--- src/rtl/bpfvm_ctrl_mc.sv ---
// Multi-cycle BPF VM controller: drives datapath selects/enables with configurable code/packet
// memory read latency, plus an instruction-count watchdog that rejects runaway filters.
module bpfvm_ctrl_mc #(
   parameter int CODE_LAT  = 1,
   parameter int PKT_LAT   = 1,
   parameter int MAX_INSTS = 4096,
   parameter int CNT_W     = 16
) (
   input  logic             clk,
   input  logic             rst,
   input  logic             mem_ready,
   input  logic [15:0]      opcode,
   input  logic             set,
   input  logic             eq,
   input  logic             gt,
   input  logic             ge,
   input  logic             A_is_zero,
   input  logic             X_is_zero,
   input  logic             imm_is_zero,
   output logic [2:0]       A_sel,
   output logic [2:0]       X_sel,
   output logic [1:0]       PC_sel,
   output logic             addr_sel,
   output logic             A_en,
   output logic             X_en,
   output logic             PC_en,
   output logic             PC_rst,
   output logic             B_sel,
   output logic [3:0]       ALU_sel,
   output logic [1:0]       transfer_sz,
   output logic             regfile_wr_en,
   output logic             regfile_sel,
   output logic             inst_mem_rd_en,
   output logic             packet_mem_rd_en,
   output logic             accept,
   output logic             reject,
   output logic             timeout,
   output logic             busy,
   output logic [CNT_W-1:0] inst_count
);

   // Instruction classes (opcode[2:0])
   localparam logic [2:0] BPF_LD   = 3'd0;
   localparam logic [2:0] BPF_LDX  = 3'd1;
   localparam logic [2:0] BPF_ST   = 3'd2;
   localparam logic [2:0] BPF_STX  = 3'd3;
   localparam logic [2:0] BPF_ALU  = 3'd4;
   localparam logic [2:0] BPF_JMP  = 3'd5;
   localparam logic [2:0] BPF_RET  = 3'd6;
   localparam logic [2:0] BPF_MISC = 3'd7;

   // Addressing modes (opcode[7:5])
   localparam logic [2:0] BPF_IMM = 3'd0;
   localparam logic [2:0] BPF_ABS = 3'd1;
   localparam logic [2:0] BPF_IND = 3'd2;
   localparam logic [2:0] BPF_MEM = 3'd3;
   localparam logic [2:0] BPF_LEN = 3'd4;
   localparam logic [2:0] BPF_MSH = 3'd5;

   // Jump operations (opcode[7:4])
   localparam logic [3:0] BPF_JA   = 4'd0;
   localparam logic [3:0] BPF_JEQ  = 4'd1;
   localparam logic [3:0] BPF_JGT  = 4'd2;
   localparam logic [3:0] BPF_JGE  = 4'd3;
   localparam logic [3:0] BPF_JSET = 4'd4;

   // Return value source (opcode[4:3])
   localparam logic [1:0] RET_K = 2'd0;
   localparam logic [1:0] RET_X = 2'd1;
   localparam logic [1:0] RET_A = 2'd2;

   localparam logic [2:0] A_SEL_IMM        = 3'd0;
   localparam logic [2:0] A_SEL_PACKET_MEM = 3'd1;
   localparam logic [2:0] A_SEL_LEN        = 3'd2;
   localparam logic [2:0] A_SEL_MEM        = 3'd3;
   localparam logic [2:0] A_SEL_ALU        = 3'd4;
   localparam logic [2:0] A_SEL_X          = 3'd5;

   localparam logic [2:0] X_SEL_IMM        = 3'd0;
   localparam logic [2:0] X_SEL_PACKET_MEM = 3'd1;
   localparam logic [2:0] X_SEL_LEN        = 3'd2;
   localparam logic [2:0] X_SEL_MEM        = 3'd3;
   localparam logic [2:0] X_SEL_MSH        = 3'd4;
   localparam logic [2:0] X_SEL_A          = 3'd5;

   localparam logic [1:0] PC_SEL_PLUS_1   = 2'd0;
   localparam logic [1:0] PC_SEL_PLUS_JT  = 2'd1;
   localparam logic [1:0] PC_SEL_PLUS_JF  = 2'd2;
   localparam logic [1:0] PC_SEL_PLUS_IMM = 2'd3;

   localparam logic PACK_ADDR_ABS = 1'b0;
   localparam logic PACK_ADDR_IND = 1'b1;
   localparam logic REGFILE_IN_A  = 1'b0;
   localparam logic REGFILE_IN_X  = 1'b1;

   localparam int LAT_MAX = (CODE_LAT > PKT_LAT) ? CODE_LAT : PKT_LAT;
   localparam int LAT_W   = $clog2(LAT_MAX + 1);
   localparam logic [LAT_W-1:0] CODE_LOAD = LAT_W'(CODE_LAT - 1);
   localparam logic [LAT_W-1:0] PKT_LOAD  = LAT_W'(PKT_LAT - 1);
   localparam logic [CNT_W-1:0] LAST_INST = CNT_W'(MAX_INSTS - 1);

   typedef enum logic [3:0] {
      S_RESET, S_FETCH, S_FETCH_WAIT, S_DECODE, S_PKT_WAIT,
      S_WR_MEM_A, S_WR_MEM_X, S_WR_MSH_X, S_WR_ALU_A
   } state_t;

   typedef enum logic [1:0] {PEND_A, PEND_X, PEND_MSH} pend_t;

   state_t           state_reg;
   pend_t            pend_reg;
   logic [LAT_W-1:0] wait_cnt_reg;
   logic [CNT_W-1:0] inst_count_reg;

   logic [2:0] cls;
   logic [2:0] mode;
   logic [3:0] jop;
   logic [1:0] rval;
   logic       unused_hi;

   assign cls       = opcode[2:0];
   assign mode      = opcode[7:5];
   assign jop       = opcode[7:4];
   assign rval      = opcode[4:3];
   assign unused_hi = ^opcode[15:8];

   // Opcode fields forwarded to the datapath regardless of state
   assign B_sel       = opcode[3];
   assign ALU_sel     = opcode[7:4];
   assign transfer_sz = opcode[4:3];
   assign addr_sel    = (mode == BPF_IND) ? PACK_ADDR_IND : PACK_ADDR_ABS;
   assign regfile_sel = (cls == BPF_STX) ? REGFILE_IN_X : REGFILE_IN_A;
   assign busy        = (state_reg != S_RESET);
   assign inst_count  = inst_count_reg;

   logic       d_A_en, d_X_en, d_PC_en, d_rf_wr, d_pkt_rd, d_accept, d_reject, d_is_ret;
   logic [2:0] d_A_sel, d_X_sel;
   logic [1:0] d_PC_sel;
   state_t     d_next;
   pend_t      d_pend;
   logic       ret_ok;
   logic       watchdog;
   state_t     pkt_dest;

   // Decode of the instruction currently on opcode; only consumed in DECODE
   always_comb begin
      d_A_en   = 1'b0;
      d_X_en   = 1'b0;
      d_PC_en  = 1'b0;
      d_rf_wr  = 1'b0;
      d_pkt_rd = 1'b0;
      d_accept = 1'b0;
      d_reject = 1'b0;
      d_is_ret = 1'b0;
      d_A_sel  = A_SEL_IMM;
      d_X_sel  = X_SEL_IMM;
      d_PC_sel = PC_SEL_PLUS_1;
      d_next   = S_FETCH;
      d_pend   = PEND_A;
      ret_ok   = 1'b0;
      case (cls)
         BPF_LD: begin
            case (mode)
               BPF_IMM: begin d_A_en = 1'b1; d_A_sel = A_SEL_IMM; end
               BPF_MEM: begin d_A_en = 1'b1; d_A_sel = A_SEL_MEM; end
               BPF_LEN: begin d_A_en = 1'b1; d_A_sel = A_SEL_LEN; end
               BPF_ABS, BPF_IND: begin
                  d_pkt_rd = 1'b1;
                  d_pend   = PEND_A;
                  d_next   = (PKT_LAT == 1) ? S_WR_MEM_A : S_PKT_WAIT;
               end
               default: begin d_reject = 1'b1; d_next = S_RESET; end
            endcase
         end
         BPF_LDX: begin
            case (mode)
               BPF_IMM: begin d_X_en = 1'b1; d_X_sel = X_SEL_IMM; end
               BPF_MEM: begin d_X_en = 1'b1; d_X_sel = X_SEL_MEM; end
               BPF_LEN: begin d_X_en = 1'b1; d_X_sel = X_SEL_LEN; end
               BPF_ABS, BPF_IND: begin
                  d_pkt_rd = 1'b1;
                  d_pend   = PEND_X;
                  d_next   = (PKT_LAT == 1) ? S_WR_MEM_X : S_PKT_WAIT;
               end
               BPF_MSH: begin
                  d_pkt_rd = 1'b1;
                  d_pend   = PEND_MSH;
                  d_next   = (PKT_LAT == 1) ? S_WR_MSH_X : S_PKT_WAIT;
               end
               default: begin d_reject = 1'b1; d_next = S_RESET; end
            endcase
         end
         BPF_ST, BPF_STX: d_rf_wr = 1'b1;
         BPF_ALU: d_next = S_WR_ALU_A;
         BPF_JMP: begin
            d_PC_en = 1'b1;
            case (jop)
               BPF_JA:   d_PC_sel = PC_SEL_PLUS_IMM;
               BPF_JEQ:  d_PC_sel = eq  ? PC_SEL_PLUS_JT : PC_SEL_PLUS_JF;
               BPF_JGT:  d_PC_sel = gt  ? PC_SEL_PLUS_JT : PC_SEL_PLUS_JF;
               BPF_JGE:  d_PC_sel = ge  ? PC_SEL_PLUS_JT : PC_SEL_PLUS_JF;
               BPF_JSET: d_PC_sel = set ? PC_SEL_PLUS_JT : PC_SEL_PLUS_JF;
               default: begin d_PC_en = 1'b0; d_reject = 1'b1; d_next = S_RESET; end
            endcase
         end
         BPF_RET: begin
            d_is_ret = 1'b1;
            case (rval)
               RET_K:   ret_ok = !imm_is_zero;
               RET_X:   ret_ok = !X_is_zero;
               RET_A:   ret_ok = !A_is_zero;
               default: ret_ok = 1'b0;
            endcase
            d_accept = ret_ok;
            d_reject = !ret_ok;
            d_next   = S_RESET;
         end
         default: begin
            // MISC: only TAX (0x07) and TXA (0x87) exist
            if (opcode[7:3] == 5'b00000) begin
               d_X_en  = 1'b1;
               d_X_sel = X_SEL_A;
            end else if (opcode[7:3] == 5'b10000) begin
               d_A_en  = 1'b1;
               d_A_sel = A_SEL_X;
            end else begin
               d_reject = 1'b1;
               d_next   = S_RESET;
            end
         end
      endcase
   end

   // A RET landing on the last allowed instruction still gets its normal verdict
   assign watchdog = (state_reg == S_DECODE) && (inst_count_reg == LAST_INST) && !d_is_ret;

   always_comb begin
      case (pend_reg)
         PEND_X:   pkt_dest = S_WR_MEM_X;
         PEND_MSH: pkt_dest = S_WR_MSH_X;
         default:  pkt_dest = S_WR_MEM_A;
      endcase
   end

   always_comb begin
      A_sel            = A_SEL_IMM;
      X_sel            = X_SEL_IMM;
      PC_sel           = PC_SEL_PLUS_1;
      A_en             = 1'b0;
      X_en             = 1'b0;
      PC_en            = 1'b0;
      PC_rst           = 1'b0;
      regfile_wr_en    = 1'b0;
      inst_mem_rd_en   = 1'b0;
      packet_mem_rd_en = 1'b0;
      accept           = 1'b0;
      reject           = 1'b0;
      timeout          = 1'b0;
      case (state_reg)
         S_RESET: PC_rst = 1'b1;
         S_FETCH: begin
            inst_mem_rd_en = 1'b1;
            PC_en          = 1'b1;
            PC_sel         = PC_SEL_PLUS_1;
         end
         S_DECODE: begin
            if (watchdog) begin
               reject  = 1'b1;
               timeout = 1'b1;
            end else begin
               A_sel            = d_A_sel;
               X_sel            = d_X_sel;
               PC_sel           = d_PC_sel;
               A_en             = d_A_en;
               X_en             = d_X_en;
               PC_en            = d_PC_en;
               regfile_wr_en    = d_rf_wr;
               packet_mem_rd_en = d_pkt_rd;
               accept           = d_accept;
               reject           = d_reject;
            end
         end
         S_WR_MEM_A: begin A_en = 1'b1; A_sel = A_SEL_PACKET_MEM; end
         S_WR_MEM_X: begin X_en = 1'b1; X_sel = X_SEL_PACKET_MEM; end
         S_WR_MSH_X: begin X_en = 1'b1; X_sel = X_SEL_MSH; end
         S_WR_ALU_A: begin A_en = 1'b1; A_sel = A_SEL_ALU; end
         default: ;
      endcase
   end

   always_ff @(posedge clk) begin
      if (rst) begin
         state_reg      <= S_RESET;
         pend_reg       <= PEND_A;
         wait_cnt_reg   <= '0;
         inst_count_reg <= '0;
      end else begin
         case (state_reg)
            S_RESET: begin
               if (mem_ready) begin
                  state_reg      <= S_FETCH;
                  inst_count_reg <= '0;
               end
            end
            S_FETCH: begin
               wait_cnt_reg <= CODE_LOAD;
               state_reg    <= (CODE_LAT == 1) ? S_DECODE : S_FETCH_WAIT;
            end
            S_FETCH_WAIT: begin
               if (wait_cnt_reg <= LAT_W'(1)) state_reg <= S_DECODE;
               else wait_cnt_reg <= wait_cnt_reg - LAT_W'(1);
            end
            S_DECODE: begin
               if (inst_count_reg != {CNT_W{1'b1}})
                  inst_count_reg <= inst_count_reg + CNT_W'(1);
               pend_reg     <= d_pend;
               wait_cnt_reg <= PKT_LOAD;
               state_reg    <= watchdog ? S_RESET : d_next;
            end
            S_PKT_WAIT: begin
               if (wait_cnt_reg <= LAT_W'(1)) state_reg <= pkt_dest;
               else wait_cnt_reg <= wait_cnt_reg - LAT_W'(1);
            end
            S_WR_MEM_A, S_WR_MEM_X, S_WR_MSH_X, S_WR_ALU_A: state_reg <= S_FETCH;
            default: state_reg <= S_RESET;
         endcase
      end
   end

endmodule

--- config.mk ---
export PLATFORM = ihp-sg13g2
export DESIGN_NAME = bpfvm_ctrl_mc
export DESIGN_NICKNAME = d
export VERILOG_FILES = /design/src/rtl/bpfvm_ctrl_mc.sv
export SDC_FILE = /design/constraint.sdc
export NUM_CORES = 1
export LEC_CHECK = 0
export BUFFER_PORTS_ARGS = -buffer_cell sg13g2_buf_2
export CAP_MARGIN = 20
export CORE_MARGIN = 20
export CORE_UTILIZATION = 25
export DETAILED_ROUTE_END_ITERATION = 8
export PLACE_DENSITY_LB_ADDON = 0.12
export SLEW_MARGIN = 20
export SYNTH_ARGS = -nofsm -noshare
export SYNTH_HDL_FRONTEND = slang
export SYNTH_SLANG_ARGS = --single-unit
--- constraint.sdc ---
create_clock -name clk -period 1.2 [get_ports clk]
set_input_delay 0.06 -clock clk [delete_from_list [all_inputs] [get_ports clk]]
set_output_delay 0.06 -clock clk [all_outputs]
set_load 0.05 [all_outputs]
=== Word level (Yosys, flattened, before mapping) ===
Index checks and enable logic that the tools add are counted.

* Bits in registers: 22
* Latch bits: 0
* RAM bits: 0
* Memory bits (read-only): 0
* Input port bits: 26
* Output and inout bits: 44
* Word-level logic and storage cells: 141
* Memories kept: 0

* Add/sub/neg operators: 1
* Multipliers: 0
* Div/mod/pow operators: 0
* Magnitude comparators: 0
* Eq/ne operators: 32
* Shifts and indexed selects: 0
* Multiplexer cells: 75
* Bitwise logic cells: 0
* Reductions and logical operators: 30

{| class="wikitable"
|+ Operators by type and width
! cell !! number
|-
| 1-bit two-way mux || 37
|-
| 16-bit two-way mux || 2
|-
| 16-bit one-hot mux with 2 select lines || 1
|-
| 3-bit one-hot mux with 3 select lines || 3
|-
| 4-bit one-hot mux with 6 select lines || 1
|-
| 4-bit by 3-bit == test with 1-bit output, second input constant || 5
|-
| 4-bit one-hot mux with 5 select lines || 1
|-
| 3-bit one-hot mux with 2 select lines || 3
|-
| 6-bit OR reduction || 3
|-
| 16-bit by 1-bit adder with 16-bit output, second input constant || 1
|-
| 16-bit by 12-bit == test with 1-bit output, second input constant || 1
|-
| 4-bit by 2-bit == test with 1-bit output, second input constant || 4
|-
| 2-bit two-way mux || 8
|-
| 16-bit inequality test, second input constant || 1
|-
| 3-bit == test, second input constant || 5
|-
| 3-bit two-way mux || 5
|-
| 3-bit by 2-bit == test with 1-bit output, second input constant || 4
|-
| 1-bit one-hot mux with 2 select lines || 6
|-
| 2-bit one-hot mux with 2 select lines || 3
|-
| 2-bit one-hot mux with 5 select lines || 1
|-
| 2-bit OR reduction || 5
|-
| 5-bit OR reduction || 2
|-
| 3-bit OR reduction || 3
|-
| 4-bit by 1-bit == test with 1-bit output, second input constant || 2
|-
| other kinds (20) || 31
|}

=== Depth between registers and ports, before layout ===
Gate-level depths: netlist (run 1).

* Depth in word-level cells: 7
* Depth in mapped cells: 7
* Mapped depth without buffers: 5

=== Worst setup path after synthesis (run 1) ===
OpenSTA, ideal clock, no wires.

* Path kind: reg-to-reg
* Start point: register state_reg[3]
* End point: register state_reg[3]
* Setup time: 0.127 ns
* Arrival: 1.376 ns
* Required time: 1.073 ns
* Setup slack: -0.303 ns
* Stages on the path, launching flop included: 5
* Buffers on the path: 0
* Clock period less this slack: 1.503 ns
* Cells stage by stage: dfrbpq_1 -> nor4_2 -> inv_1 -> o21ai_1 -> nor4_1

* Cells in the longest elaborated chain, start to end: 5
* Elaborated cells between the ends (all ways): 16
* Those cells by class: eq/ne (9); mux (2); reduce/logical (5)

{| class="wikitable"
|+ Ends and longest elaborated chain
! what !! RTL line !! source
|-
| start, declared || 109 || <nowiki>state_t state_reg;</nowiki>
|-
| start signal, assigned || 306 || <nowiki>state_reg <= (CODE_LAT == 1) ? S_DECODE : S_FETCH_WAIT;</nowiki>
|-
| start signal, assigned || 317 || <nowiki>state_reg <= watchdog ? S_RESET : d_next;</nowiki>
|-
| start signal, assigned || 320 || <nowiki>if (wait_cnt_reg <= LAT_W'(1)) state_reg <= pkt_dest;</nowiki>
|-
| 4-bit by 2-bit == test with 1-bit output || 234, 297 ||
|-
| 1-bit logical AND (2 in a row) || 234 || <nowiki>assign watchdog = (state_reg == S_DECODE) && (inst_count_reg == LAST_INST) && !d_is_ret;</nowiki>
|-
| 4-bit two-way mux || 317 ||
|-
| 4-bit one-hot mux with 5 select lines || 297 || <nowiki>case (state_reg)</nowiki>
|}

Several ways; a longest one is shown, not always the timed one.
A chain may end at the register's enable or synchronous reset.

=== Final worst setup path (run 1) ===
* Start point: register inst_count_reg[0], in the netlist inst_count[0]
* End point: output port X_en

* Cells in the longest elaborated chain, start to end: 5

{| class="wikitable"
|+ Ends and longest elaborated chain
! what !! RTL line !! source
|-
| start, declared || 112 || <nowiki>logic [CNT_W-1:0] inst_count_reg;</nowiki>
|-
| start signal, assigned || 314 || <nowiki>inst_count_reg <= inst_count_reg + CNT_W'(1);</nowiki>
|-
| 16-bit by 12-bit == test with 1-bit output || 234 ||
|-
| 1-bit logical AND (2 in a row) || 234 ||
|-
| 1-bit two-way mux || 266 || <nowiki>if (watchdog) begin</nowiki>
|-
| 1-bit one-hot mux with 2 select lines || 258 || <nowiki>case (state_reg)</nowiki>
|-
| end, declared || 25 || <nowiki>output logic X_en,</nowiki>
|}

Every way passes these cells.

==> results of run 1 <==
==> power groups by stage <==
stage               registers (uW)  logic, uW  clock network (uW)
floorplan                     1020        242                   0
global placement              1020        367                   0
detailed placement            1020        369                   0
CTS                           1000        382                 366
global route                  1000        431                 389
finish                        1010        397                 348
==> worst reg2reg max path, stage delays in order, from the launching register on <==
cell and delay (ns):
dfrbpq_2 0.19, buf_2 0.10, nand4_1 0.18, nor4_2 0.20, a21o_1 0.18, buf_8 0.10, o21ai_1 0.06, a21oi_1 0.09
==> stage by stage <==
stage	setup TNS [ns]	setup slack, ns
3_5_place_dp	-0.467	-0.0630
4_1_cts	-1.69	-0.135
3_3_place_gp	-0.555	-0.0852
5_1_grt	-4.63	-0.235
2_1_floorplan	-4.25	-0.223
6_report	-1.55	-0.121
==> routing by layer <==
metal | part of all wire | vias to the layer above
Metal1 | - | 1308
Metal2 | 0.53 | 1095
Metal5 | 0.00019 | -
Metal4 | 0.012 | 2
Metal3 | 0.46 | 36
==> worst max path at each step <==
stage,slack [ns],endpoint,cells after the start
3_3_place_gp,-0.09,inst_count[12],7
5_1_grt,-0.23,X_en,8
2_1_floorplan,-0.22,inst_count[1],6
4_1_cts,-0.13,PC_sel[1],9
6_report,-0.12,X_en,8
3_5_place_dp,-0.06,inst_count[6],7
==> placed cells by master (no fill, tap or decap), types with 3 or more instances in the layout <==
cell / instances
nor3_1: 9
buf_1: 64
a21oi_2: 5
and4_1: 3
dfrbpq_2: 6
nand2_1: 13
tiehi: 22
nor2_1: 20
inv_1: 11
nor2b_2: 4
o21ai_1: 23
nor2b_1: 5
nor3_2: 4
nand2_2: 4
nor2_2: 7
or3_1: 3
buf_2: 63
nand3_1: 14
dfrbpq_1: 16
mux2_1: 6
and2_1: 11
a21oi_1: 26
buf_8: 20
nand2b_1: 10
a21o_1: 8
a22oi_1: 7
nand3b_1: 6
buf_4: 12
nand4_1: 18
nor4_2: 4
or2_1: 5
==> area by class of cell <==
| type | count | area [um2] |
|---|---|---|
| clock buffer | 6 | 79.8 |
| clock inverter | 2 | 10.9 |
| fill | 957 | 8680 |
| inverter | 10 | 56.2 |
| multi-input combinational | 224 | 2330 |
| sequential | 22 | 1090 |
| tie | 22 | 160 |
| timing repair buffer | 153 | 1600 |
==> cell families after synthesis <==
family,Yosys count,synth area share
xor gates and xnor gates,2,0.00808
other,1,0.00202
and+or+nand+nor,146,0.388
AOI/OAI and AO/OA,70,0.190
buffers and inverters,35,0.0823
muxes,6,0.0303
DFF,22,0.300
==> repair_timing <==
| item | in CTS | in global routing |
|---|---|---|
| endpoints found under the setup margin | 27 | 34 |
| setup buffers | 9 | 4 |
| pin swaps | 17 | 12 |
| resized for setup | 49 | 13 |
==> flow_summary.ini, run 1 <==
[setup_path]
rrSetupSlack_ns = -0.04
critPathKind = flip-flop to output port
crit_path_frequent_cell = o21ai_1
crit_family = buffers and inverters
crit_arrival_ns = 1.26
r2r_cells = 7
cp.required_ns = 1.14
cp_slowest_stage_delay_ns = 0.21
cp_cell_sequence = nand4_1, buf_1, or2_1, o21ai_1, buf_2, buf_8, o21ai_1, buf_4
crit_slowest_cell = dfrbpq_2
critPathCaptureType = output port
crit_fanout = 4
r2r_end = inst_count[6]
critPathBufInv = 4
startpoint = inst_count[0]
r2r-start = inst_count[2]
cp-start-kind = flip-flop

[detailed_routing]
avgRoutedWirePerCell_um = 23.7
wl_metal3_um = 4780
vias = 2441
drt-total-wl_um = 10400
drt_iter0_markers = 115
wl_metal2_um = 5490
drc_errors = 0
drt-vias-per-instance = 5.56
drtPass1Iterations = 4
dr_wl_metal4_um = 125
detail-route-antenna-nets = 0

[clock_network]
clk-insertion-delay-late_ns = 0.19
cts_hold_buf = 0
numCtsBuffers = 5
cts-root-buf = buf_4
cts_num_sinks = 22
cts_tree = built
htreeDepth = 2
clock_path_buffers = 2
cts.clk_slew.worst_paths_ns = 0.05

[timing]
drv_fanout = 0
slew_headroom = 0.904
rsz0062_at_grt = yes
slew_violations = 0
worst_slack_ns = -0.121
finalHoldViolations = 0
finalSetupViolations = 27
period_needed_ns = 1.32
max_freq_mhz = 757
holdWs_ns = 0.0603
fin_worst_skew_ns = 0.00545
worstMarginPinSlew_ns = 0.240
finalCritPeriodShare = 1.10

[cells_and_area]
antenna_cells = 0
area_growth_pct = 48.1
drive_above_1_share = 0.298
fin_nets = 464
layout.cells.non_filler = 439
final_area_um2 = 5320
fin_util = 0.380
largest_reg_flops = 16

[run_status]
violations = setup timing
status = finished with violations

[yosys]
ys_warn_count = 1
yosysSeqAreaShare = 0.300
synth_area_leaders = dfrbpq_1 30%, a21oi_1 7.8%, o21ai_1 5.8%, nand4_1 5.5%, nor2_1 5.3%
syn_inst = 282
synthFlopType = dfrbpq_1
synth.distinct_cells = 33
netlist_top_cells_count = 31 x a21oi_1, 26 x nor2_1, 23 x o21ai_1, 22 x dfrbpq_1, 18 x nand4_1
synth_area_um2 = 3590
yosysMostFrequentCell = a21oi_1
synth_top_area_frac = 0.300
yosys.area.top_type = dfrbpq_1
synth_seq_cells = 22
syn_area_per_cell_um2 = 12.7

[place]
place_area_um2 = 4780
dp_hpwl_um = 8540
io_buffers = 61
dp_cells = 419
gp_congestion = 0.553

[floorplanning]
die_w_um = 160
ioPinCount = 70
initial_core_util = 0.257
die_area_um2 = 25600
die-height_um = 160
core_um2 = 14000
tapCellCount = 0
row_count = 31

[grt]
antenna_found_initial = 0
grtUsagemetal2 = 0.130
grt_pass1_wl_um = 16300
grt_max_degree = 9
metal3_usage = 0.0928
grt_pass1_vias = 2633
grt.overflow.total = 0
grt-busiest-layer = Metal2
grtUsagemetal4 = 0
grt_use_total = 0.0547

[power_and_ir_drop]
p_clk_frac = 0.199
combPwrFrac = 0.227
finalPower_uw = 1750
power_leakage_uw = 0.563
p_sw_frac = 0.239
pwr-share-seq = 0.574
intPower_uw = 1330
powerDensity_nw_per_um2 = 329
peakVddDrop_v = 0.00571
p_sw_uw = 419

[min_path]
min_from = rst
holdCritPathClass = input port to flip-flop
whs_path_depth = 2
hold_path_end = inst_count[3]

[flow_run]
maxCapViolCount = 0
Note: power is estimated with default switching activity, not from simulation.
==> run 2, diff against run 1 <==
--- a/config.mk
+++ b/config.mk
@@ -11,6 +11,7 @@
 export CORE_UTILIZATION = 25
 export DETAILED_ROUTE_END_ITERATION = 8
 export PLACE_DENSITY_LB_ADDON = 0.12
+export REMOVE_ABC_BUFFERS = 1
 export SLEW_MARGIN = 20
 export SYNTH_ARGS = -nofsm -noshare
 export SYNTH_HDL_FRONTEND = slang
==> run 2 against run 1 <==
  * The run still ends with setup timing unresolved
  * Cell count fell by 0.23%
  * Clock power fell by 2%
  * Hold slack improved by 0.0054 ns
  * Total power down 0.63%
  * Flip-flop and latch count unchanged
  * Via count is 0.37% higher
  * Register-to-register slack gained 0.03 ns
  * Sequential share of layout area grew 0.16 points
  * Worst setup slack better by 0.0022 ns
  * Design area down 0.10%
  * Utilization hardly changed
  * Critical path type unchanged
  * Critical endpoint unchanged
  * Largest power group unchanged
==> flow_summary.ini, run 2 (synthesis results as in run 1) <==
[setup_path]
critPathKind = flip-flop to output port
crit_arrival_ns = 1.26
r2r_end = state_reg[2]
cp-start-kind = flip-flop
startpoint = inst_count[15]
r2r-start = inst_count[15]
endpoint = X_en
critPathCaptureType = output port
cp_slowest_stage_delay_ns = 0.19
crit_slowest_cell = dfrbpq_2
rrSetupSlack_ns = -0.01
crit_path_frequent_cell = buf_2
r2r_cells = 9
crit_fanout = 4
cp_cell_sequence = nor4_2, buf_2, nand4_1, o21ai_1, buf_2, buf_2, o21ai_1, buf_4
cp.required_ns = 1.14

[min_path]
holdCritPathClass = input port to flip-flop

[detailed_routing]
drt_iter0_markers = 139
drt-vias-per-instance = 5.59
vias = 2450
drc_errors = 0
drt-total-wl_um = 10700
drtPass1Iterations = 4
detail-route-antenna-nets = 0
avgRoutedWirePerCell_um = 24.5

[cells_and_area]
layout.cells.non_filler = 438
drive_above_1_share = 0.311
largest_reg_flops = 16
final_common_cell = buf_2
antenna_cells = 0
final_cell_mix = 65 x buf_2, 60 x buf_1, 23 x o21ai_1
fin_nets = 464
fillers = 955
area_growth_pct = 48.0

[timing]
worstMarginPinSlew_ns = 0.214
worst_slack_ns = -0.119
slew_violations = 0
period_needed_ns = 1.32
fin_worst_skew_ns = 0.00373
holdWs_ns = 0.0656
slew_headroom = 0.915
max_freq_mhz = 758
rsz0062_at_grt = yes
finalHoldViolations = 0
finalSetupViolations = 18
drv_fanout = 0
tns_ns = -1.35
finalCritPeriodShare = 1.10

[place]
dp_slack_ns = -0.00688
dp_hpwl_um = 8700
gp_congestion = 0.487
dp_cells = 415
io_buffers = 61

[floorplanning]
die_w_um = 160
die_area_um2 = 25600
tapCellCount = 0
core_um2 = 14000
initial_core_util = 0.257
ioPinCount = 70
die-height_um = 160
row_count = 31

[grt]
grt_max_degree = 9
grt_use_total = 0.0567
grt.overflow.total = 0
grt_pass1_vias = 2623
grt_pass1_wl_um = 16900
antenna_found_initial = 0

[clock_network]
numCtsBuffers = 5
cts_hold_buf = 0
cts_num_sinks = 22
cts_tree = built
cts-root-buf = buf_4
cts.clk_slew.worst_paths_ns = 0.05
clock_path_buffers = 2
clk-insertion-delay-late_ns = 0.19
htreeDepth = 2

[flow_run]
maxCapViolCount = 0

[run_status]
violations = setup timing
status = finished with violations

[power_and_ir_drop]
peakVddDrop_v = 0.00511
powerDensity_nw_per_um2 = 327
power_leakage_uw = 0.566
-- run 2: cell types whose count changed in the layout (fill, tap and decap cells not counted), moves of 3 or more --
cell | previous run | this run
a21oi_1 | 26 | 22
a21oi_2 | 5 | 9
buf_1 | 64 | 60
buf_4 | 12 | 16
buf_8 | 20 | 17
dfrbpq_1 | 16 | 12
dfrbpq_2 | 6 | 10
-- run 2: worst min path at each step --
stage,startpoint,end,slack [ns],cells after the start
CTS,rst,inst_count[4],0.05,2
global route,rst,inst_count[4],0.07,2
floorplan,rst,inst_count[11],0.11,1
finish,rst,inst_count[4],0.07,2
detailed placement,rst,inst_count[4],0.26,2
global placement,rst,inst_count[4],0.26,2
-- run 2: timing repair --
action / CTS / global route
gates resized for setup: 50 / 26
setup buffers: 6 / 23
setup endpoints to repair: 19 / 32
pin swaps: 17 / 20
-- run 2: power breakdown --
group / internal (uW) / switching (uW)
clock: 159 / 181
sequential: 1000 / 4.23
combinational: 156 / 238
-- run 2: metrics by stage --
stage	total power (uW)	instance area, um2	utilization
final	1740	5320	0.380
after global routing	1810	5320	0.380
after CTS	1730	5090	0.363
after detailed placement	1380	4690	0.335
after global placement	1380	4690	0.335
after floorplan	1190	3510	-
-- run 2: final cells by class --
type	count	area [um2]	area share
Clock buffer	5	72.6	0.0136
Clock inverter	2	10.9	0.00205
Inverter	10	54.4	0.0102
Multi-Input combinational cell	224	2340	0.440
Sequential cell	22	1100	0.206
Tie cell	22	160	0.0300
Timing Repair Buffer	153	1590	0.298
-- run 2: layer usage --
layer / GRT usage / vias to the layer above / wire [um]
Metal3: 0.0907 / 12 / 4670
Metal4: 0 / 0 / 55
Metal5: 0 / - / 0
Metal2: 0.142 / 1128 / 5990
Metal1: - / 1310 / -
-- run 2: critical path, delay by kind of cell, from the launching register on --
family | cells | cell delay, ns
simple gates | 2 | 0.25
compound gates | 2 | 0.18
flops | 1 | 0.19
buf+inv | 4 | 0.43
==> run 3, diff against run 2 <==
--- a/config.mk
+++ b/config.mk
@@ -5,6 +5,7 @@
 export SDC_FILE = /design/constraint.sdc
 export NUM_CORES = 1
 export LEC_CHECK = 0
+export ABC_AREA = 1
 export BUFFER_PORTS_ARGS = -buffer_cell sg13g2_buf_2
 export CAP_MARGIN = 20
 export CORE_MARGIN = 20
==> run 3 against run 2 <==
  * The flow still finishes with violations (setup timing)
  * Clock power is 4% lower
  * Synthesized cell count shrank 4.6%
  * Hold slack worse by 0.022 ns
  * Total power increased by 1.9%
  * Global-route usage down 0.58 points
  * Wire length is 19% lower
  * Clock skew about the same
  * Sequential power hardly changed
  * First-iteration DRC count fell by 45%
  * Utilization grew 2.9 points
  * Largest power group unchanged
==> flow_summary.ini, run 3 <==
[run_status]
status = finished with violations
violations = setup timing

[floorplanning]
die_area_um2 = 23000
tapCellCount = 0
die-height_um = 152
initial_core_util = 0.265
row_count = 28
die_w_um = 152
ioPinCount = 70
core_um2 = 11800

[yosys]
synth_area_um2 = 3120
synthFlopType = dfrbpq_1
syn_area_per_cell_um2 = 11.6
synth_top_area_frac = 0.345
synth_area_leaders = dfrbpq_1 35%, nand3_1 13%, a21oi_1 7.8%, inv_1 7.8%, nand2_1 6.7%
syn_inst = 269
yosysSeqAreaShare = 0.345
yosysMostFrequentCell = nand3_1
netlist_top_cells_count = 46 x nand3_1, 45 x inv_1, 29 x nand2_1, 27 x a21oi_1, 26 x nor2_1
yosys.area.top_type = dfrbpq_1
synth_seq_cells = 22
ys_warn_count = 1
synth.distinct_cells = 24

[setup_path]
cp.required_ns = 1.14
crit_fanout = 2
startpoint = inst_count[2]
cp.depth = 18
critPathCaptureType = output port
r2r-start = inst_count[2]
crit_slowest_cell = dfrbpq_1
crit_arrival_ns = 1.60
cp_slowest_stage_delay_ns = 0.20
cp_cell_sequence = buf_1, buf_1, buf_1, buf_1, buf_1, buf_1, buf_1, buf_1, buf_1, buf_1, buf_1, buf_1, buf_1, buf_1, buf_1, buf_1, buf_2, buf_8
cp-start-kind = flip-flop
crit_path_frequent_cell = buf_1
endpoint = inst_count[2]
rrSetupSlack_ns = -0.41
crit_family = buffers and inverters
r2r_cells = 19
r2r_end = inst_count[2]
critPathBufInv = 18
critPathKind = flip-flop to output port

[timing]
finalSetupViolations = 36
worst_slack_ns = -0.461
period_needed_ns = 1.66
rsz0062_at_grt = yes
worstMarginPinSlew_ns = 0.266
drv_fanout = 0
finalCritPeriodShare = 1.38
holdWs_ns = 0.0441
max_freq_mhz = 602
tns_ns = -12.60
fin_worst_skew_ns = 0.00347
slew_violations = 0
finalHoldViolations = 0
slew_headroom = 0.894

[detailed_routing]
vias = 2173
detail-route-antenna-nets = 0
drc_errors = 0
drt-total-wl_um = 8640
drt_iter0_markers = 77
avgRoutedWirePerCell_um = 19.2
drtPass1Iterations = 4
drt-vias-per-instance = 4.83

[power_and_ir_drop]
peakVddDrop_v = 0.00472
powerDensity_nw_per_um2 = 368
intPower_uw = 1310
p_clk_frac = 0.185
combPwrFrac = 0.241
pwr-share-seq = 0.573
finalPower_uw = 1770
p_sw_uw = 457
power_leakage_uw = 0.448
p_sw_frac = 0.258

[grt]
grt_use_total = 0.0509
grt_max_degree = 9
grt_pass1_vias = 2224
grt.overflow.total = 0
antenna_found_initial = 0
grt_pass1_wl_um = 13700

[cells_and_area]
antenna_cells = 0
area_growth_pct = 54.5
largest_reg_flops = 16
final_cell_mix = 93 x buf_1, 53 x buf_2, 46 x nand3_1
final_common_cell = buf_1
drive_above_1_share = 0.218
fin_nets = 476

[place]
dp_slack_ns = -0.348
dp_hpwl_um = 7120
io_buffers = 61
gp_congestion = 0.487

[clock_network]
cts.clk_slew.worst_paths_ns = 0.04
htreeDepth = 2
cts_hold_buf = 0
clock_path_buffers = 2
clk-insertion-delay-late_ns = 0.19
numCtsBuffers = 5
cts-root-buf = buf_4
cts_num_sinks = 22
cts_tree = built

[flow_run]
maxCapViolCount = 0

[min_path]
holdCritPathClass = input port to flip-flop
[run 3: changes by cell type after synthesis, moves of 7 or more]
cell     before  now
buf_1        17   10
o21ai_1      23   12
inv_1        10   45
nand2_1      16   29
nand3_1      14   46
nand4_1      18    6
and2_1       12    1
a21o_1        8    1
[run 3: per-layer routing]
layer,up-vias,track usage,routed length [um]
Metal5,-,0,0
Metal4,0,0,60
Metal3,14,0.0779,3470
Metal2,915,0.132,5110
Metal1,1244,-,-
[run 3: worst min path at each step]
| stage | startpoint | end | depth (start not counted) | slack, ns |
|---|---|---|---|---|
| finish | rst | inst_count[5] | 2 | 0.04 |
| CTS | rst | inst_count[5] | 2 | 0.04 |
| detailed placement | rst | inst_count[5] | 2 | 0.24 |
| global placement | rst | inst_count[7] | 2 | 0.24 |
| floorplan | rst | inst_count[0] | 1 | 0.11 |
| global route | rst | inst_count[5] | 2 | 0.05 |
[run 3: power groups by stage]
stage | Sequential [uW] | Clock, uW | Combinational [uW]
3_3_place_gp | 1030 | 0 | 413
5_1_grt | 1020 | 376 | 475
4_1_cts | 1010 | 351 | 427
6_report | 1020 | 329 | 428
2_1_floorplan | 1040 | 0 | 205
3_5_place_dp | 1030 | 0 | 413
[run 3: cells by family after synthesis]
| kind of cell | share of synthesized area |
|---|---|
| simple gates | 0.413 |
| flops | 0.345 |
| other cells | 0.00233 |
| buf+inv | 0.114 |
| compound gates | 0.121 |
| xor+xnor | 0.00465 |
[run 3: worst register-to-register path, delay by kind of cell (launching register included)]
family,cells,stage delay (ns)
flops,1,0.20
compound gates,1,0.08
buf+inv,17,1.13
simple gates,1,0.08
[run 3: cell type report]
type	count	area [um2]
Fill cell	821	6970
Multi-Input combinational cell	189	1720
Timing Repair Buffer	165	1520
Sequential cell	22	1080
Inverter	45	250
Tie cell	22	160
Clock buffer	5	72.6
Clock inverter	2	10.9
[run 3: metrics by stage]
step / util / cell area (um2) / cells
after detailed placement: 0.365 / 4300 / 416
final: 0.409 / 4820 / 450
after CTS: 0.388 / 4580 / 430
after global placement: 0.365 / 4300 / 416
after global routing: 0.409 / 4820 / 450
after floorplan: - / 3160 / 278
[run 3: repair_timing]
action,4_1_cts,5_1_grt
gates resized for setup,26,22
setup buffers,8,21
hold endpoints to repair,0,0
pin swaps,4,5
cloned,0,0
setup endpoints to repair,35,36
